This run uses the ASAP7 PDK with modified .lib files. The gates' delay, capacitance and power values were changed, so the results differ from those of the original ASAP7. The other PDK files (.lef, .gds, wire RC) are unchanged.

File: config.mk
export PLATFORM = asap7
export DESIGN_NAME = tdm_clock_ctrl
export DESIGN_NICKNAME = d
export VERILOG_FILES = /design/src/rtl/tdm_clock_ctrl.sv
export SDC_FILE = /design/constraint.sdc
export NUM_CORES = 1
export LEC_CHECK = 0
export BUFFER_PORTS_ARGS = -buffer_cell BUFx2_ASAP7_75t_R
export CORE_MARGIN = 2
export CORE_UTILIZATION = 50
export CORNER = WC
export CTS_CLUSTER_DIAMETER = 25
export DETAILED_ROUTE_END_ITERATION = 7
export PLACE_DENSITY_LB_ADDON = 0.08
export SYNTH_ARGS = -nofsm -noshare
export SYNTH_HDL_FRONTEND = slang
export SYNTH_SLANG_ARGS = --single-unit
export WC_NLDM_LIB_FILES = /design/modified/asap7sc7p5t_AO_RVT_SS_nldm_211120.lib /design/modified/asap7sc7p5t_INVBUF_RVT_SS_nldm_220122.lib /design/modified/asap7sc7p5t_OA_RVT_SS_nldm_211120.lib /design/modified/asap7sc7p5t_SIMPLE_RVT_SS_nldm_211120.lib /design/modified/asap7sc7p5t_SEQ_RVT_SS_nldm_220123.lib
File: constraint.sdc
# times in ps, capacitances in fF
create_clock -name clk_in -period 1130 [get_ports clk_in]
set_clock_uncertainty 15 [all_clocks]
set_input_delay 169.5 -clock clk_in [delete_from_list [all_inputs] [get_ports clk_in]]
set_output_delay 169.5 -clock clk_in [all_outputs]
set_load 5 [all_outputs]
File: src/rtl/tdm_clock_ctrl.sv
// Master clock/frame sequencer for a TDM microphone array: divides clk_in into sck, places the
// word-select lead-in period, and starts/stops streaming only on frame boundaries.
module tdm_clock_ctrl #(
    parameter int unsigned SLOTS       = 4,
    parameter int unsigned SLOT_BITS   = 32,
    parameter int unsigned HALF_PERIOD = 8
) (
    input  logic        clk_in,
    input  logic        rst_n_in,
    input  logic        enable_in,
    output logic        sck_out,
    output logic        ws_out,
    output logic        sck_rise_out,
    output logic        frame_start_out,
    output logic [2:0]  slot_idx_out,
    output logic [5:0]  bit_idx_out,
    output logic [15:0] frame_count_out,
    output logic        busy_out
);

    localparam int unsigned FRAME_BITS = SLOTS * SLOT_BITS;
    localparam int unsigned PW         = $clog2(FRAME_BITS);
    localparam int unsigned DW         = $clog2(HALF_PERIOD);
    localparam int unsigned SBW        = $clog2(SLOT_BITS);

    localparam logic [PW-1:0] PosLast = PW'(FRAME_BITS - 1);
    localparam logic [PW-1:0] PosPen  = PW'(FRAME_BITS - 2);
    localparam logic [DW-1:0] DivLast = DW'(HALF_PERIOD - 1);

    typedef enum logic [0:0] {StIdle, StRun} state_e;

    state_e        state_q, state_d;
    logic [DW-1:0] div_q, div_d;
    logic [PW-1:0] pos_q, pos_d;
    logic [PW-1:0] pos_next;
    logic [15:0]   fcnt_q, fcnt_d;
    logic          sck_q, sck_d;
    logic          ws_q, ws_d;
    logic          rise_q, rise_d;
    logic          fs_q, fs_d;
    logic          tick;
    logic          stop;

    assign tick     = (div_q == DivLast);
    assign pos_next = (pos_q == PosLast) ? '0 : pos_q + PW'(1);
    // Stop only on the fall that would enter the lead-in period, so the frame is never cut short.
    assign stop     = tick && sck_q && (pos_q == PosPen) && !enable_in;

    always_ff @(posedge clk_in or negedge rst_n_in) begin
        if (!rst_n_in) begin
            state_q <= StIdle;
        end else begin
            state_q <= state_d;
        end
    end

    always_comb begin
        state_d = state_q;
        unique case (state_q)
            StIdle: if (enable_in) state_d = StRun;
            StRun:  if (stop)      state_d = StIdle;
        endcase
    end

    always_comb begin
        div_d  = div_q;
        sck_d  = sck_q;
        ws_d   = ws_q;
        pos_d  = pos_q;
        fcnt_d = fcnt_q;
        rise_d = 1'b0;
        fs_d   = 1'b0;
        unique case (state_q)
            StIdle: begin
                div_d = '0;
                sck_d = 1'b0;
                pos_d = PosLast;
                ws_d  = enable_in;
            end
            StRun: begin
                if (tick) begin
                    div_d = '0;
                    sck_d = !sck_q;
                    if (!sck_q) begin
                        rise_d = 1'b1;
                    end else if (stop) begin
                        ws_d  = 1'b0;
                        pos_d = PosLast;
                    end else begin
                        pos_d = pos_next;
                        ws_d  = (pos_next == PosLast);
                        if (pos_next == '0) begin
                            fs_d   = 1'b1;
                            fcnt_d = fcnt_q + 16'd1;
                        end
                    end
                end else begin
                    div_d = div_q + DW'(1);
                end
            end
        endcase
    end

    always_ff @(posedge clk_in or negedge rst_n_in) begin
        if (!rst_n_in) begin
            div_q  <= '0;
            sck_q  <= 1'b0;
            ws_q   <= 1'b0;
            pos_q  <= PosLast;
            fcnt_q <= '0;
            rise_q <= 1'b0;
            fs_q   <= 1'b0;
        end else begin
            div_q  <= div_d;
            sck_q  <= sck_d;
            ws_q   <= ws_d;
            pos_q  <= pos_d;
            fcnt_q <= fcnt_d;
            rise_q <= rise_d;
            fs_q   <= fs_d;
        end
    end

    assign sck_out         = sck_q;
    assign ws_out          = ws_q;
    assign sck_rise_out    = rise_q;
    assign frame_start_out = fs_q;
    assign frame_count_out = fcnt_q;
    assign busy_out        = (state_q == StRun);
    // SLOT_BITS is a power of two, so slot/bit are a plain split of pos.
    assign slot_idx_out    = 3'(pos_q >> SBW);
    assign bit_idx_out     = 6'(pos_q & PW'(SLOT_BITS - 1));

endmodule
File: asap7_excerpts/config.mk
# From asap7/config.mk (excerpt)
# The design's config.mk overrides what is set with ?=.
export DONT_USE_CELLS          = *x1p*_ASAP7* *xp*_ASAP7*
export DONT_USE_CELLS          += SDF* ICG*
export MIN_ROUTING_LAYER       ?= M2
export MIN_CLK_ROUTING_LAYER   ?= M4
export MAX_ROUTING_LAYER       ?= M7
File: asap7_excerpts/tech.lef
# From asap7/lef/asap7_tech_1x_201209.lef (excerpt)
LAYER M1
  TYPE ROUTING ;
  DIRECTION VERTICAL ;
  PITCH 0.036 ;
  WIDTH 0.018 ;
END M1
LAYER M2
  TYPE ROUTING ;
  DIRECTION HORIZONTAL ;
  WIDTH 0.018 ;
  PITCH 0.045 0.036 ;
END M2
LAYER M3
  TYPE ROUTING ;
  DIRECTION VERTICAL ;
  PITCH 0.036 ;
  WIDTH 0.018 ;
END M3
LAYER M4
  TYPE ROUTING ;
  DIRECTION HORIZONTAL ;
  PITCH 0.048 ;
  WIDTH 0.024 ;
END M4
LAYER M5
  TYPE ROUTING ;
  DIRECTION VERTICAL ;
  PITCH 0.048 ;
  WIDTH 0.024 ;
END M5
LAYER M6
  TYPE ROUTING ;
  DIRECTION HORIZONTAL ;
  PITCH 0.064 ;
  WIDTH 0.032 ;
END M6
LAYER M7
  TYPE ROUTING ;
  DIRECTION VERTICAL ;
  PITCH 0.064 ;
  WIDTH 0.032 ;
  TYPE ROUTING ;
  DIRECTION VERTICAL ;
END M7
# From asap7/lef/asap7sc7p5t_28_R_1x_220121a.lef (excerpt)
SITE asap7sc7p5t
  CLASS CORE ;
  SIZE 0.054 BY 0.270 ;
END asap7sc7p5t
File: asap7_excerpts/setRC.tcl
# From asap7/setRC.tcl (excerpt)
# Resistance in kohm and capacitance in fF, per um of wire. Final timing uses extracted values instead.
set_layer_rc -layer M2 -resistance 4.62311E-02 -capacitance 1.84542E-01
set_layer_rc -layer M3 -resistance 3.63251E-02 -capacitance 1.53955E-01
set_layer_rc -layer M4 -resistance 2.03083E-02 -capacitance 1.89434E-01
set_layer_rc -layer M5 -resistance 1.93005E-02 -capacitance 1.71593E-01
set_layer_rc -layer M6 -resistance 1.18619E-02 -capacitance 1.76146E-01
set_layer_rc -layer M7 -resistance 1.25311E-02 -capacitance 1.47030E-01
set_wire_rc -signal -resistance 3.23151E-02 -capacitance 1.73323E-01
set_wire_rc -clock -resistance 5.13971E-02 -capacitance 1.44549E-01
File: asap7_excerpts/modified/cells.lib
/* modified .lib (not the original values) */
/* Excerpt of the modified library that the flow read. It holds, for a selection of cell families,
   the type with the most total area after synthesis of the first run. Some cells of the worst setup
   path after synthesis of the first run are included. Some of that path's arcs have their delay
   table, with only the index points near the path's slews and loads. Where several tables fit an
   arc's edges, the slowest sets its delay; tables that set no delay on this path are left out.
   Further tables are examples, with their first few index points only. All files have the units and
   conditions of the first. Everything else is left out. */
/* /design/modified/asap7sc7p5t_AO_RVT_SS_nldm_211120.lib (modified) */
library (asap7sc7p5t_AO_RVT_SS_nldm_211120) {
  delay_model : table_lookup;
  capacitive_load_unit (1,ff);
  leakage_power_unit : "1pW";
  time_unit : "1ps";
  voltage_unit : "1V";
  nom_voltage : 0.63;
  lu_table_template (delay_template_7x7_x1) {
    variable_1 : input_net_transition;
    variable_2 : total_output_net_capacitance;
  }
  cell (AO21x1_ASAP7_75t_R) {
    area : 0.08748;
    leakage_power () {
      value : 1132.85;
    }
    pin (Y) {
      direction : output;
      function : "(A1 * A2) + (B)";
      timing () {
        related_pin : "A1";
        timing_sense : positive_unate;
        timing_type : combinational;
        cell_rise (delay_template_7x7_x1) {
          index_1 ("5, 10, 20");
          index_2 ("0.72, 1.44, 2.88");
          values ( \
            "24.7757, 30.0478, 39.7611", \
            "26.0436, 31.3188, 41.0306", \
            "28.4957, 33.7365, 43.4516" \
          );
        }
      }
    }
    pin (A1) {
      direction : input;
      capacitance : 0.43733;
    }
    pin (A2) {
      direction : input;
      capacitance : 0.449014;
    }
    pin (B) {
      direction : input;
      capacitance : 0.44977;
    }
  }
}
/* /design/modified/asap7sc7p5t_INVBUF_RVT_SS_nldm_220122.lib (modified) */
library (asap7sc7p5t_INVBUF_RVT_SS_nldm_211120) {
  lu_table_template (delay_template_7x7_x1) {
    variable_1 : input_net_transition;
    variable_2 : total_output_net_capacitance;
  }
  power_lut_template (power_template_7x7_x1) {
    variable_1 : input_transition_time;
    variable_2 : total_output_net_capacitance;
  }
  cell (BUFx2_ASAP7_75t_R) {
    area : 0.0729;
    leakage_power () {
      value : 980.668;
    }
    pin (Y) {
      direction : output;
      function : "A";
    }
    pin (A) {
      direction : input;
      capacitance : 0.4052;
    }
  }
  cell (BUFx6f_ASAP7_75t_R) {
    area : 0.1458;
    pin (Y) {
      direction : output;
      function : "A";
      timing () {
        related_pin : "A";
        timing_sense : positive_unate;
        timing_type : combinational;
        cell_fall (delay_template_7x7_x1) {
          index_1 ("20, 40, 80");
          index_2 ("2.88, 5.76, 11.52, 23.04");
          values ( \
            "38.3149, 42.816, 50.3247, 63.6183", \
            "47.4661, 51.9979, 59.4672, 72.7134", \
            "60.9415, 65.8141, 73.7291, 87.2807" \
          );
        }
      }
    }
    pin (A) {
      direction : input;
      capacitance : 0.895392;
    }
  }
  cell (INVx1_ASAP7_75t_R) {
    area : 0.04374;
    leakage_power () {
      value : 509.154;
    }
    pin (Y) {
      direction : output;
      function : "!A";
      timing () {
        related_pin : "A";
        timing_sense : negative_unate;
        timing_type : combinational;
        cell_rise (delay_template_7x7_x1) {
          index_1 ("5, 10");
          index_2 ("0.72, 1.44");
          values ( \
            "12.6188, 18.5716", \
            "14.866, 20.8599" \
          );
        }
      }
      internal_power () {
        related_pin : "A";
        rise_power (power_template_7x7_x1) {
          index_1 ("5, 10, 20");
          index_2 ("0.72, 1.44");
          values ( \
            "0.0920433, 0.0934642", \
            "0.0894121, 0.0914374", \
            "0.0863972, 0.0877975" \
          );
        }
      }
    }
    pin (A) {
      direction : input;
      capacitance : 0.526677;
    }
  }
}
/* /design/modified/asap7sc7p5t_OA_RVT_SS_nldm_211120.lib (modified) */
library (asap7sc7p5t_OA_RVT_SS_nldm_211120) {
  lu_table_template (delay_template_7x7_x1) {
    variable_1 : input_net_transition;
    variable_2 : total_output_net_capacitance;
  }
  cell (OAI21x1_ASAP7_75t_R) {
    area : 0.11664;
    leakage_power () {
      value : 763.684;
    }
    pin (Y) {
      direction : output;
      function : "(!A1 * !A2) + (!B)";
      timing () {
        related_pin : "A1";
        timing_sense : negative_unate;
        timing_type : combinational;
        cell_rise (delay_template_7x7_x1) {
          index_1 ("5, 10");
          index_2 ("0.72, 1.44");
          values ( \
            "15.5655, 20.3819", \
            "17.0186, 21.8122" \
          );
        }
      }
    }
    pin (A1) {
      direction : input;
      capacitance : 0.863722;
    }
    pin (A2) {
      direction : input;
      capacitance : 0.734468;
    }
    pin (B) {
      direction : input;
      capacitance : 0.98075;
    }
  }
}
/* /design/modified/asap7sc7p5t_SIMPLE_RVT_SS_nldm_211120.lib (modified) */
library (asap7sc7p5t_SIMPLE_RVT_SS_nldm_211120) {
  lu_table_template (delay_template_7x7_x1) {
    variable_1 : input_net_transition;
    variable_2 : total_output_net_capacitance;
  }
  power_lut_template (power_template_7x7_x1) {
    variable_1 : input_transition_time;
    variable_2 : total_output_net_capacitance;
  }
  cell (AND2x2_ASAP7_75t_R) {
    area : 0.08748;
    leakage_power () {
      value : 993.722;
    }
    pin (Y) {
      direction : output;
      function : "(A * B)";
      timing () {
        related_pin : "A";
        timing_sense : positive_unate;
        timing_type : combinational;
        cell_rise (delay_template_7x7_x1) {
          index_1 ("5, 10");
          index_2 ("1.44, 2.88, 5.76");
          values ( \
            "26.915, 32.3118, 41.8171", \
            "28.2713, 33.6654, 43.1774" \
          );
        }
      }
    }
    pin (A) {
      direction : input;
      capacitance : 0.393796;
    }
    pin (B) {
      direction : input;
      capacitance : 0.431541;
    }
  }
  cell (NAND2x1_ASAP7_75t_R) {
    area : 0.08748;
    leakage_power () {
      value : 571.144;
    }
    pin (Y) {
      direction : output;
      function : "(!A) + (!B)";
      timing () {
        related_pin : "A";
        timing_sense : negative_unate;
        timing_type : combinational;
        cell_rise (delay_template_7x7_x1) {
          index_1 ("5, 10");
          index_2 ("0.72, 1.44");
          values ( \
            "17.9645, 23.6608", \
            "19.9377, 25.6829" \
          );
        }
      }
    }
    pin (A) {
      direction : input;
      capacitance : 0.721421;
    }
    pin (B) {
      direction : input;
      capacitance : 0.721066;
    }
  }
  cell (NOR3x1_ASAP7_75t_R) {
    area : 0.16038;
    leakage_power () {
      value : 1111.77;
    }
    pin (Y) {
      direction : output;
      function : "(!A * !B * !C)";
      timing () {
        related_pin : "A";
        timing_sense : negative_unate;
        timing_type : combinational;
        cell_rise (delay_template_7x7_x1) {
          index_1 ("5, 10, 20");
          index_2 ("0.72, 1.44, 2.88");
          values ( \
            "14.3132, 19.2729, 28.9174", \
            "15.4109, 20.4244, 30.121", \
            "18.0895, 22.964, 32.768" \
          );
        }
      }
    }
    pin (A) {
      direction : input;
      capacitance : 1.22428;
    }
    pin (B) {
      direction : input;
      capacitance : 1.18676;
    }
    pin (C) {
      direction : input;
      capacitance : 1.14209;
    }
  }
  cell (OR3x1_ASAP7_75t_R) {
    area : 0.08748;
    pin (Y) {
      direction : output;
      function : "(A) + (B) + (C)";
      timing () {
        related_pin : "C";
        timing_sense : positive_unate;
        timing_type : combinational;
        cell_fall (delay_template_7x7_x1) {
          index_1 ("10, 20, 40");
          index_2 ("0.72, 1.44");
          values ( \
            "61.5536, 69.2397", \
            "64.3428, 72.017", \
            "69.4465, 77.1115" \
          );
        }
      }
    }
    pin (A) {
      direction : input;
      capacitance : 0.42836;
    }
    pin (B) {
      direction : input;
      capacitance : 0.398504;
    }
    pin (C) {
      direction : input;
      capacitance : 0.398911;
    }
  }
  cell (OR4x1_ASAP7_75t_R) {
    area : 0.10206;
    leakage_power () {
      value : 464.828;
    }
    pin (Y) {
      direction : output;
      function : "(A) + (B) + (C) + (D)";
    }
    pin (A) {
      direction : input;
      capacitance : 0.432111;
    }
    pin (B) {
      direction : input;
      capacitance : 0.397706;
    }
    pin (C) {
      direction : input;
      capacitance : 0.394565;
    }
    pin (D) {
      direction : input;
      capacitance : 0.409458;
    }
  }
  cell (TIEHIx1_ASAP7_75t_R) {
    area : 0.04374;
    leakage_power () {
      value : 0.891531;
    }
    pin (H) {
      direction : output;
      function : "1";
    }
  }
  cell (XNOR2x2_ASAP7_75t_R) {
    area : 0.16038;
    leakage_power () {
      value : 1705.58;
    }
    pin (Y) {
      direction : output;
      function : "(A * B) + (!A * !B)";
      timing () {
        related_pin : "B";
        timing_sense : negative_unate;
        timing_type : combinational;
        when : "!A";
        cell_rise (delay_template_7x7_x1) {
          index_1 ("20, 40");
          index_2 ("1.44, 2.88, 5.76");
          values ( \
            "40.2316, 44.7289, 53.0241", \
            "45.0686, 49.5735, 57.981" \
          );
        }
      }
      internal_power () {
        related_pin : "B";
        when : "!A";
        rise_power (power_template_7x7_x1) {
          index_1 ("5, 10, 20");
          index_2 ("1.44, 2.88, 5.76");
          values ( \
            "0.31502, 0.319514, 0.323865", \
            "0.312137, 0.316537, 0.320905", \
            "0.309294, 0.313719, 0.318108" \
          );
        }
      }
    }
    pin (A) {
      direction : input;
      capacitance : 0.658599;
    }
    pin (B) {
      direction : input;
      capacitance : 0.626917;
    }
  }
}
/* /design/modified/asap7sc7p5t_SEQ_RVT_SS_nldm_220123.lib (modified) */
library (asap7sc7p5t_SEQ_RVT_SS_nldm_220123) {
  lu_table_template (delay_template_7x7) {
    variable_1 : input_net_transition;
    variable_2 : total_output_net_capacitance;
  }
  power_lut_template (passive_power_template_7x1) {
    variable_1 : input_transition_time;
  }
  cell (DFFASRHQNx1_ASAP7_75t_R) {
    area : 0.37908;
    leakage_power () {
      value : 1882.06;
    }
    pin (QN) {
      direction : output;
      function : "IQN";
      timing () {
        related_pin : "CLK";
        timing_sense : non_unate;
        timing_type : rising_edge;
        cell_fall (delay_template_7x7) {
          index_1 ("5, 10");
          index_2 ("1.44, 2.88");
          values ( \
            "134.548, 155.841", \
            "137.327, 158.625" \
          );
        }
      }
    }
    pin (CLK) {
      direction : input;
      capacitance : 0.429642;
      internal_power () {
        when : "(!D * !RESETN * !SETN * !QN)";
        rise_power (passive_power_template_7x1) {
          index_1 ("5, 10, 20");
          values ( \
            "0.265335, 0.26337, 0.260258" \
          );
        }
      }
    }
    pin (D) {
      direction : input;
      capacitance : 0.522533;
    }
    pin (RESETN) {
      direction : input;
      capacitance : 0.696985;
    }
    pin (SETN) {
      direction : input;
      capacitance : 1.01615;
    }
    ff (IQN,IQNN) {
      clear : "!SETN";
      clocked_on : "CLK";
      next_state : "!D";
      preset : "!RESETN";
    }
  }
}
(results with the modified .lib)
Use of the excerpt's cells after synthesis of the first run
Cells by type: DFFASRHQNx1 (count 31, area 11.751 µm²); XNOR2x2 (count 14, area 2.245 µm²); INVx1 (count 30, area 1.312 µm²); OAI21x1 (count 7, area 0.816 µm²); OR4x1 (count 8, area 0.816 µm²); OR3x1 (count 8, area 0.700 µm²); AND2x2 (count 7, area 0.612 µm²); NAND2x1 (count 7, area 0.612 µm²); AO21x1 (count 6, area 0.525 µm²); BUFx2 (count 4, area 0.292 µm²); NOR3x1 (count 1, area 0.160 µm²); BUFx6f (count 1, area 0.146 µm²); TIEHIx1 (count 1, area 0.044 µm²); other types (7) (count 13, area 1.283 µm²); all cells (count 138, area 21.316 µm²).

Cell delays on the worst setup path before layout of the first run
Ideal clock, no wire load.

Path type: register -> register. Launch clock arrival: 0.0 ps.

Arc by arc: DFFASRHQNx1 (timing arc CLK->QN, edge in and out rise->fall, input transition 0.0 ps, load capacitance 2.55 fF, cell delay 148.2 ps, output arrival 148.2 ps); OR5x1 (timing arc D->Y, edge in and out fall->fall, input transition 85.0 ps, load capacitance 0.47 fF, cell delay 110.6 ps, output arrival 258.9 ps); BUFx3 (timing arc A->Y, edge in and out fall->fall, input transition 33.6 ps, load capacitance 3.72 fF, cell delay 53.0 ps, output arrival 311.9 ps); OR5x1 (timing arc D->Y, edge in and out fall->fall, input transition 27.0 ps, load capacitance 1.90 fF, cell delay 117.3 ps, output arrival 429.2 ps); OR4x1 (timing arc D->Y, edge in and out fall->fall, input transition 55.2 ps, load capacitance 2.09 fF, cell delay 105.5 ps, output arrival 534.7 ps); BUFx6f (timing arc A->Y, edge in and out fall->fall, input transition 51.7 ps, load capacitance 6.68 fF, cell delay 57.3 ps, output arrival 592.0 ps); OR3x1 (timing arc C->Y, edge in and out fall->fall, input transition 26.3 ps, load capacitance 0.95 fF, cell delay 68.4 ps, output arrival 660.4 ps); XNOR2x2 (timing arc B->Y, edge in and out fall->rise, input transition 32.3 ps, load capacitance 0.52 fF, cell delay 40.3 ps, output arrival 700.7 ps).

Arrival: 700.7 ps. Data required time: 1063.6 ps. Setup slack: 362.8 ps.

(results with the modified .lib)
==> impl_metrics.yaml, run 1 <==
clock_network:
  clock_path_buffers: 2
  clkLatencyLatePin_ps: 101
  htreeDepth: 2
  cts-root-buf: "BUFx2"
  cts_resized: 0
  path_clk_slew_ps: 66
  cts_sinks: 31
  cts_tree: "built"
  cts_buffers: 5
  postCtsSetupBuffers: 0
  cts_hold_buffers: 0
min_path:
  min-delay-start: "enable_in"
  whs_endpoint: "busy_out"
  hold_path_depth: 2
  hp-class: "primary input to register"
floorplan:
  die-area_um2: 111
  die_h_um: 10.5
  core_area_um2: 39.9
  pin_count: 33
  die_x_um: 10.5
  start_util_pct: 53.4
  num_rows: 23
timing:
  maxSlewViolCount: 0
  tightest_slew_ps: 207
  period_needed_ps: 828
  hold_viol: 0
  setup_viol: 0
  clock.fmax_mhz: 1210
  whs_ps: 60.6
  fin_setup_tns_ps: 0
  fin_crit_sh_pct: 73.3
  rsz0062_at_grt: "no"
  slew_headroom_pct: 35.4
  layout_setup_ws_ps: 302
worst_setup_path:
  max_stage_delay_ps: 184
  r2r_slack_ps: 302
  r2r_cells: 5
  worstPathArrival_ps: 879
  regToRegEndpoint: "frame_count_out[9]"
  endpoint_kind: "register"
  timing.rr.start: "div_q[0]"
  path_cells: "OR5x1 > OR5x1 > OR4x1 > OR4x1 > XNOR2x2"
  cp-start-kind: "register"
  path_class: "register to register"
  crit_fanout: 13
  required_ps: 1181
  critPathSlowestCell: "DFFASRHQNx1"
cells_and_area:
  nNetsFinal: 204
  final_common_cell: "BUFx2"
  layout_common_cells: "BUFx2, DFFASRHQNx1, TIEHIx1"
  syn2layout_area_growth_pct: 24.8
  diodes: 0
  nFillCells: 211
  drive_above_1_share_pct: 31.7
pwr:
  power_uw: 90.2
  p_int_uw: 58.8
  power.switching_uw: 31.2
  peakVddDrop_uv: 1180
  power.density_nw_per_um2: 3390
  power_frac_seq_pct: 44.6
  clockPowerShare_pct: 20.1
  p_leak_nw: 139
  p_sw_share_pct: 34.6
  p_comb_share_pct: 35.3
drt:
  dr.pass1.iters: 2
  routedWlPerCell_um: 1.57
  avgViaCountPerCell: 5.60
  wl_um: 389
  wl_m3_um: 204
  drt_iter0_markers: 17
  dr_total_vias: 1389
  final_antenna_net_count: 0
  post-route-drc-count: 0
  wl_m2_um: 130
  m4_wirelength_um: 34
flow_run:
  cap_violations: 0
global_routing:
  grt_pass1_wl_um: 641
  grt.overflow.total: 0
  grt_pass1_vias: 1339
  grt_usage_pct: 4.50
  grt_max_degree: 32
placement:
  place_congestion: 0.531
  port_buffers: 30
  post-dp-hpwl_um: 307
  pre_cts_ws_ps: 312
logic_synthesis:
  ys_seq_area_share_pct: 55.1
  syn_avg_cell_area_um2: 0.154
  synth-seq-cells: 31
  synth.distinct_cells: 20
  syn_inst: 138
  syn_area_um2: 21.3
  yosysWarnings: 1
run_status:
  status: "completed"
per-stage QoR:
| stage | area, um^2 | util, % | cells |
|---|---|---|---|
| 2_1_floorplan | 22.7 | - | 169 |
| 3_3_place_gp | 25.8 | 64.6 | 240 |
| 3_5_place_dp | 25.8 | 64.6 | 240 |
| 4_1_cts | 26.6 | 66.7 | 248 |
| 5_1_grt | 26.6 | 66.7 | 248 |
| 6_report | 26.6 | 66.7 | 248 |
layer usage:
| layer | vias to the layer above | GRT usage (%) | part of all wire [%] |
|---|---|---|---|
| M1 | 521 | - | - |
| M2 | 767 | 8.21 | 33 |
| M3 | 76 | 9.58 | 52 |
| M4 | 25 | 2.41 | 8.7 |
| M5 | 0 | 1.72 | 5.1 |
| M6 | 0 | 0 | 0 |
| M7 | - | 0 | 0 |
power groups by stage:
| stage | Sequential, mW | Clock, mW | Combinational [mW] |
|---|---|---|---|
| 3_3_place_gp | 0.0408 | 0 | 0.0318 |
| 3_5_place_dp | 0.0410 | 0 | 0.0322 |
| 4_1_cts | 0.0403 | 0.0183 | 0.0323 |
| 6_report | 0.0402 | 0.0181 | 0.0318 |
| 5_1_grt | 0.0407 | 0.0192 | 0.0335 |
| 2_1_floorplan | 0.0401 | 0 | 0.0258 |
synth_stat cells (all sizes together):
| cell | number | share of area [%] |
|---|---|---|
| AO21 | 6 | 2.5 |
| OR2 | 3 | 1.2 |
| INV | 30 | 6.2 |
| OR3 | 8 | 3.3 |
| AND2 | 7 | 2.9 |
| AND3 | 3 | 1.2 |
| OR4 | 8 | 3.8 |
| NAND2 | 7 | 2.9 |
| NOR3 | 1 | 0.75 |
| TIELO | 1 | 0.21 |
| DFFASRHQN | 31 | 55 |
| XOR2 | 1 | 0.75 |
| XNOR2 | 14 | 11 |
| OR5 | 3 | 1.6 |
| OAI21 | 7 | 3.8 |
| TIEHI | 1 | 0.21 |
| AO32 | 1 | 0.55 |
| BUF | 6 | 2.5 |
logic make-up after synthesis:
logic type / after synthesis / share of synthesized area (%)
AO/OA/AOI/OAI: 14 / 6.84
XOR/XNOR: 15 / 11.3
buffers and inverters: 36 / 8.62
flip-flops: 31 / 55.1
other: 2 / 0.410
AND/OR/NAND/NOR: 40 / 17.7
layout make-up:
type	instances	area [um^2]	share of cell area, %
multi-input combinational	69	7.64	28.7
timing repair buffer	31	2.27	8.55
tap	46	1.34	5.04
clock buffer	7	0.773	2.90
inverter	30	1.31	4.93
tie	33	1.44	5.42
sequential	31	11.8	44.2
clock inverter	1	0.0729	0.274
flip-flops by register name, summed over array words and instances, names as in the netlist:
name	cells
frame_count_out	16
pos_q	7
div_q	3
busy_out	1
frame_start_out	1
sck_out	1
sck_rise_out	1
ws_out	1
worst max-delay path: cells and delay by family, from the launching register on:
| family | cells | cell delay (ps) |
|---|---|---|
| XOR/XNOR | 1 | 41 |
| AND/OR/NAND/NOR | 4 | 554 |
| flip-flops | 1 | 184 |
how the worst max path moves through the flow:
stage,start,endpoint,slack [ps],cells after the start
4_1_cts,div_q[0],frame_count_out[9],302,5
3_3_place_gp,div_q[0],frame_count_out[9],322,5
6_report,div_q[0],frame_count_out[9],302,5
3_5_place_dp,div_q[0],frame_count_out[9],312,5
5_1_grt,div_q[0],frame_count_out[12],277,5
2_1_floorplan,div_q[0],frame_count_out[5],363,7
No activity file was read; power rests on OpenSTA's default activity.
==> run 2, diff against run 1 <==
==> constraint.sdc (replaced) <==
# times in ps, capacitances in fF
create_clock -name clk_in -period 829 [get_ports clk_in]
set_clock_uncertainty 15 [all_clocks]
set_input_delay 124.35 -clock clk_in [delete_from_list [all_inputs] [get_ports clk_in]]
set_output_delay 124.35 -clock clk_in [all_outputs]
set_load 5 [all_outputs]
(results with the modified .lib)
==> run 2 against run 1 <==
Final area increased by 0.33%. Wire length fell by 3.9%. Sequential power grew 33%. Flip-flop and latch count unchanged. Power rose by 33%. Critical path type unchanged. Largest cell class unchanged. Largest power group unchanged. Highest routed layer unchanged.
==> impl_metrics.yaml, run 2 (synthesis results as in run 1) <==
cells_and_area:
  largest_reg_flops: 16
  drive_above_1_share_pct: 32.7
  layout_common_cells: "BUFx2, DFFASRHQNx1, TIEHIx1"
  syn2layout_area_growth_pct: 25.2
  nFillCells: 246
  diodes: 0
  final_cells: 251
  nNetsFinal: 208
  final_common_cell: "BUFx2"
global_routing:
  grt.overflow.total: 0
  grt_pass1_wl_um: 597
  grt_pass1_vias: 1246
  grt_max_degree: 32
  grt_usage_pct: 4.22
worst_setup_path:
  required_ps: 877
  crit_fanout: 13
  endpoint_kind: "register"
  r2r_slack_ps: 51
  cp-start-kind: "register"
  max_stage_delay_ps: 177
  regToRegEndpoint: "frame_count_out[12]"
  path_class: "register to register"
  timing.rr.start: "pos_q[2]"
  r2r_cells: 5
  path_cells: "OR4x1 > OR5x1 > OR4x1 > OR4x1 > XNOR2x2"
  cp_common_cell: "OR4x1"
  worstPathArrival_ps: 826
  critPathSlowestCell: "DFFASRHQNx1"
floorplan:
  pin_count: 33
  die-area_um2: 111
  die_h_um: 10.5
  die_x_um: 10.5
  start_util_pct: 53.4
  core_area_um2: 39.9
  num_rows: 23
min_path:
  min-delay-start: "enable_in"
  hold_path_depth: 2
  hp-class: "primary input to register"
  whs_endpoint: "busy_out"
timing:
  fin_crit_sh_pct: 93.8
  rsz0062_at_grt: "no"
  clock.fmax_mhz: 1290
  fin_setup_tns_ps: 0
  period_needed_ps: 778
  setup_viol: 0
  hold_viol: 0
  tightest_slew_ps: 209
  slew_headroom_pct: 34.7
  maxSlewViolCount: 0
drt:
  avgViaCountPerCell: 5.58
  drt_iter0_markers: 41
  post-route-drc-count: 0
  wl_um: 374
  dr_total_vias: 1400
  final_antenna_net_count: 0
  routedWlPerCell_um: 1.49
  dr.pass1.iters: 2
clock_network:
  postCtsSetupBuffers: 0
  cts_sinks: 31
  cts_hold_buffers: 0
  path_clk_slew_ps: 59
  htreeDepth: 2
  cts_tree: "built"
  clock_path_buffers: 2
  clkLatencyLatePin_ps: 98
  cts_buffers: 5
  cts-root-buf: "BUFx2"
  cts_resized: 0
pwr:
  peakVddDrop_uv: 1290
  power.density_nw_per_um2: 4480
  power_uw: 120
  p_leak_nw: 140
placement:
  post-dp-hpwl_um: 294
  port_buffers: 30
  place_congestion: 0.523
  place_inst: 244
flow_run:
  cap_violations: 0
run_status:
  status: "completed"
run 2: cell types whose count changed in the layout (fill, tap and decap cells not counted):
cell / previous run / this run
BUFx3: 1 / 5
BUFx12f: 1 / 0
run 2: routing by layer:
| layer | routed length [um] | up-vias | part of all wire (%) | global-route usage, % |
|---|---|---|---|---|
| M4 | 40 | 26 | 11 | 2.59 |
| M7 | 0 | - | 0 | 0 |
| M6 | 0 | 0 | 0 | 0 |
| M1 | - | 528 | - | - |
| M5 | 16 | 0 | 4.3 | 1.35 |
| M2 | 126 | 744 | 34 | 8.01 |
| M3 | 190 | 102 | 51 | 8.66 |
run 2: area by class of cell:
| type | count | area (um^2) | share of cell area (%) |
|---|---|---|---|
| Tap cell | 46 | 1.34 | 5.02 |
| Inverter | 30 | 1.31 | 4.92 |
| Timing Repair Buffer | 35 | 2.62 | 9.83 |
| Clock buffer | 6 | 0.510 | 1.91 |
| Clock inverter | 1 | 0.0729 | 0.273 |
| Multi-Input combinational cell | 69 | 7.64 | 28.6 |
| Tie cell | 33 | 1.44 | 5.41 |
| Sequential cell | 31 | 11.8 | 44.0 |
run 2: critical path, delay by kind of cell, from the launching register on:
family | cells | cell delay [ps]
flip-flops | 1 | 177
XOR/XNOR | 1 | 41
AND/OR/NAND/NOR | 4 | 509
run 2: stage by stage:
stage               utilization (%)  instance area, um^2  hold WS (ps)  setup WS (ps)
global placement               65.4                 26.1           125           67.4
floorplan                         -                 22.7          45.1           61.8
finish                         66.9                 26.7          20.5           51.4
detailed placement             65.4                 26.1           129           61.5
CTS                            66.9                 26.7          16.4           49.0
global route                   66.9                 26.7          9.72           27.8
run 2: worst max path at each step:
stage,startpoint,endpoint,slack (ps)
finish,pos_q[2],frame_count_out[12],51
global route,pos_q[2],frame_count_out[12],28
CTS,div_q[1],frame_count_out[9],49
detailed placement,div_q[1],frame_count_out[12],62
global placement,pos_q[3],frame_count_out[9],67
floorplan,div_q[0],frame_count_out[5],62
run 2: power breakdown:
group	switching (mW)	internal, mW
sequential	0.00585	0.0474
clock	0.0111	0.00781
combinational	0.0249	0.0224
==> run 3, diff against run 2 <==
--- a/config.mk
+++ b/config.mk
@@ -7,7 +7,7 @@
 export LEC_CHECK = 0
 export BUFFER_PORTS_ARGS = -buffer_cell BUFx2_ASAP7_75t_R
 export CORE_MARGIN = 2
-export CORE_UTILIZATION = 50
+export CORE_UTILIZATION = 55
 export CORNER = WC
 export CTS_CLUSTER_DIAMETER = 25
 export DETAILED_ROUTE_END_ITERATION = 7
(results with the modified .lib)
==> run 3 against run 2 <==
First-iteration DRC count decreased by 56%. Clock-buffer cell count increased by 1. Worst setup slack got worse by 12 ps. Die area decreased by 5.7%. Via count decreased by 0.50%. Power increased by 0.86%. Global-route usage increased by 0.73 points. Combinational power about the same. Core utilization increased by 6.3 points. Critical path depth unchanged. Worst hold slack got worse by 5.8 ps. Largest power group unchanged.
==> impl_metrics.yaml, run 3 (synthesis results as in run 1) <==
cells_and_area:
  largest_reg_flops: 16
  nFillCells: 201
  diodes: 0
  drive_above_1_share_pct: 33.3
  syn2layout_area_growth_pct: 25.6
  nNetsFinal: 209
  design_area_um2: 26.8
  final_common_cell: "BUFx2"
  seqCellArea_um2: 11.8
  final_cells: 251
  layout_common_cells: "BUFx2, DFFASRHQNx1, TIEHIx1"
  multi_input_area_um2: 7.64
timing:
  layout_setup_ws_ps: 39.1
  fin_setup_tns_ps: 0
  maxSlewViolCount: 0
  fin_crit_sh_pct: 95.3
  slew_headroom_pct: 35.5
  period_needed_ps: 790
  hold_viol: 0
  tightest_slew_ps: 206
  setup_viol: 0
  clock.fmax_mhz: 1270
  rsz0062_at_grt: "no"
global_routing:
  grt_pass1_vias: 1376
  grt_usage_pct: 4.95
  grt_pass1_wl_um: 645
  grt_use_m3_pct: 9.66
  grt_max_degree: 23
  grt.busiest_layer: "M2"
  grt.overflow.total: 0
  grtUsagem4_pct: 2.46
  groute.layer.m2.usage_pct: 9.98
drt:
  final_antenna_net_count: 0
  avgViaCountPerCell: 5.55
  post-route-drc-count: 0
  wl_um: 391
  routedWlPerCell_um: 1.56
  dr_total_vias: 1393
  dr.pass1.iters: 4
  drt_iter0_markers: 18
floorplan:
  core_area_um2: 36.6
  die_h_um: 10.2
  start_util_pct: 58.3
  num_rows: 22
  die-area_um2: 105
  pin_count: 33
  die_x_um: 10.2
worst_setup_path:
  path_cells: "OR5x1 > OR5x1 > OR4x1 > OR4x1 > XNOR2x2"
  required_ps: 876
  cp-start-kind: "register"
  endpoint_kind: "register"
  worstPathArrival_ps: 837
  max_stage_delay_ps: 178
  critPathSlowestCell: "DFFASRHQNx1"
  path_class: "register to register"
  crit_fanout: 13
placement:
  place_congestion: 0.530
  pre_cts_ws_ps: 52.7
  place_inst: 242
  port_buffers: 30
  post-dp-hpwl_um: 310
  placed_cell_area_um2: 26.1
pwr:
  power_frac_seq_pct: 44.3
  p_int_uw: 78.5
  p_leak_nw: 140
  power.switching_uw: 42.0
  p_comb_share_pct: 39.6
  peakVddDrop_uv: 1150
  clockPowerShare_pct: 16.1
  p_sw_share_pct: 34.8
  power.density_nw_per_um2: 4510
clock_network:
  cts_tree: "built"
  cts_sinks: 31
  postCtsSetupBuffers: 0
  htreeDepth: 2
  clock_path_buffers: 2
  cts_resized: 0
  path_clk_slew_ps: 58
  clkLatencyLatePin_ps: 99
  cts_buffers: 5
  cts-root-buf: "BUFx2"
run_status:
  status: "completed"
min_path:
  hp-class: "primary input to async pin"
flow_run:
  cap_violations: 0
[run 3: worst max-delay path: cells and delay by family (launching register included)]
| family | cells | cell delay, ps |
|---|---|---|
| flip-flops | 1 | 178 |
| AND/OR/NAND/NOR | 4 | 516 |
| XOR/XNOR | 1 | 42 |
[run 3: worst paths after layout]
| path | end | cells after the start | slack [ps] | start |
|---|---|---|---|---|
| setup / recovery | frame_count_out[12] | 5 | 39 | div_q[1] |
| setup reg to reg | frame_count_out[12] | 5 | 39 | div_q[1] |
| hold / removal | sck_out | 2 | 15 | rst_n_in |
| hold reg to reg | div_q[2] | 2 | 125 | div_q[2] |
| min in group clk_in | busy_out | 2 | 21 | enable_in |
| max in group asynchronous | pos_q[5] | 3 | 564 | rst_n_in |
[run 3: per-stage QoR]
step                util, %  total power, mW  hold WS, ps
floorplan                 -           0.0898         45.1
global placement       71.3            0.101          114
detailed placement     71.3            0.102          115
CTS                    73.2            0.121         11.7
global route           73.2            0.125         7.83
finish                 73.2            0.121         14.7
[run 3: layout make-up]
type,count,area share [%]
flip-flops and latches,31,43.9
multi-input cells,69,28.5
clock buffers,7,2.12
inverters,30,4.90
clock inverters,1,0.272
tie cells,33,5.39
repair buffers,36,10.1
well taps,44,4.79
[run 3: per-layer routing]
metal	routed length, um	vias up
M1	-	531
M2	136	755
M3	196	83
M4	39	24
M5	18	0
M6	0	0
M7	0	-
[run 3: power groups by stage]
stage | Combinational, mW | Clock (mW) | Sequential, mW
finish | 0.0477 | 0.0195 | 0.0534
global route | 0.0502 | 0.0208 | 0.0540
CTS | 0.0481 | 0.0198 | 0.0534
detailed placement | 0.0478 | 0 | 0.0545
global placement | 0.0473 | 0 | 0.0542
floorplan | 0.0352 | 0 | 0.0546
[run 3: what timing repair did]
action | in CTS | in global routing
hold buffers | 1 | 0
hold endpoints to repair | 4 | 0
setup endpoints to repair | 0 | 0
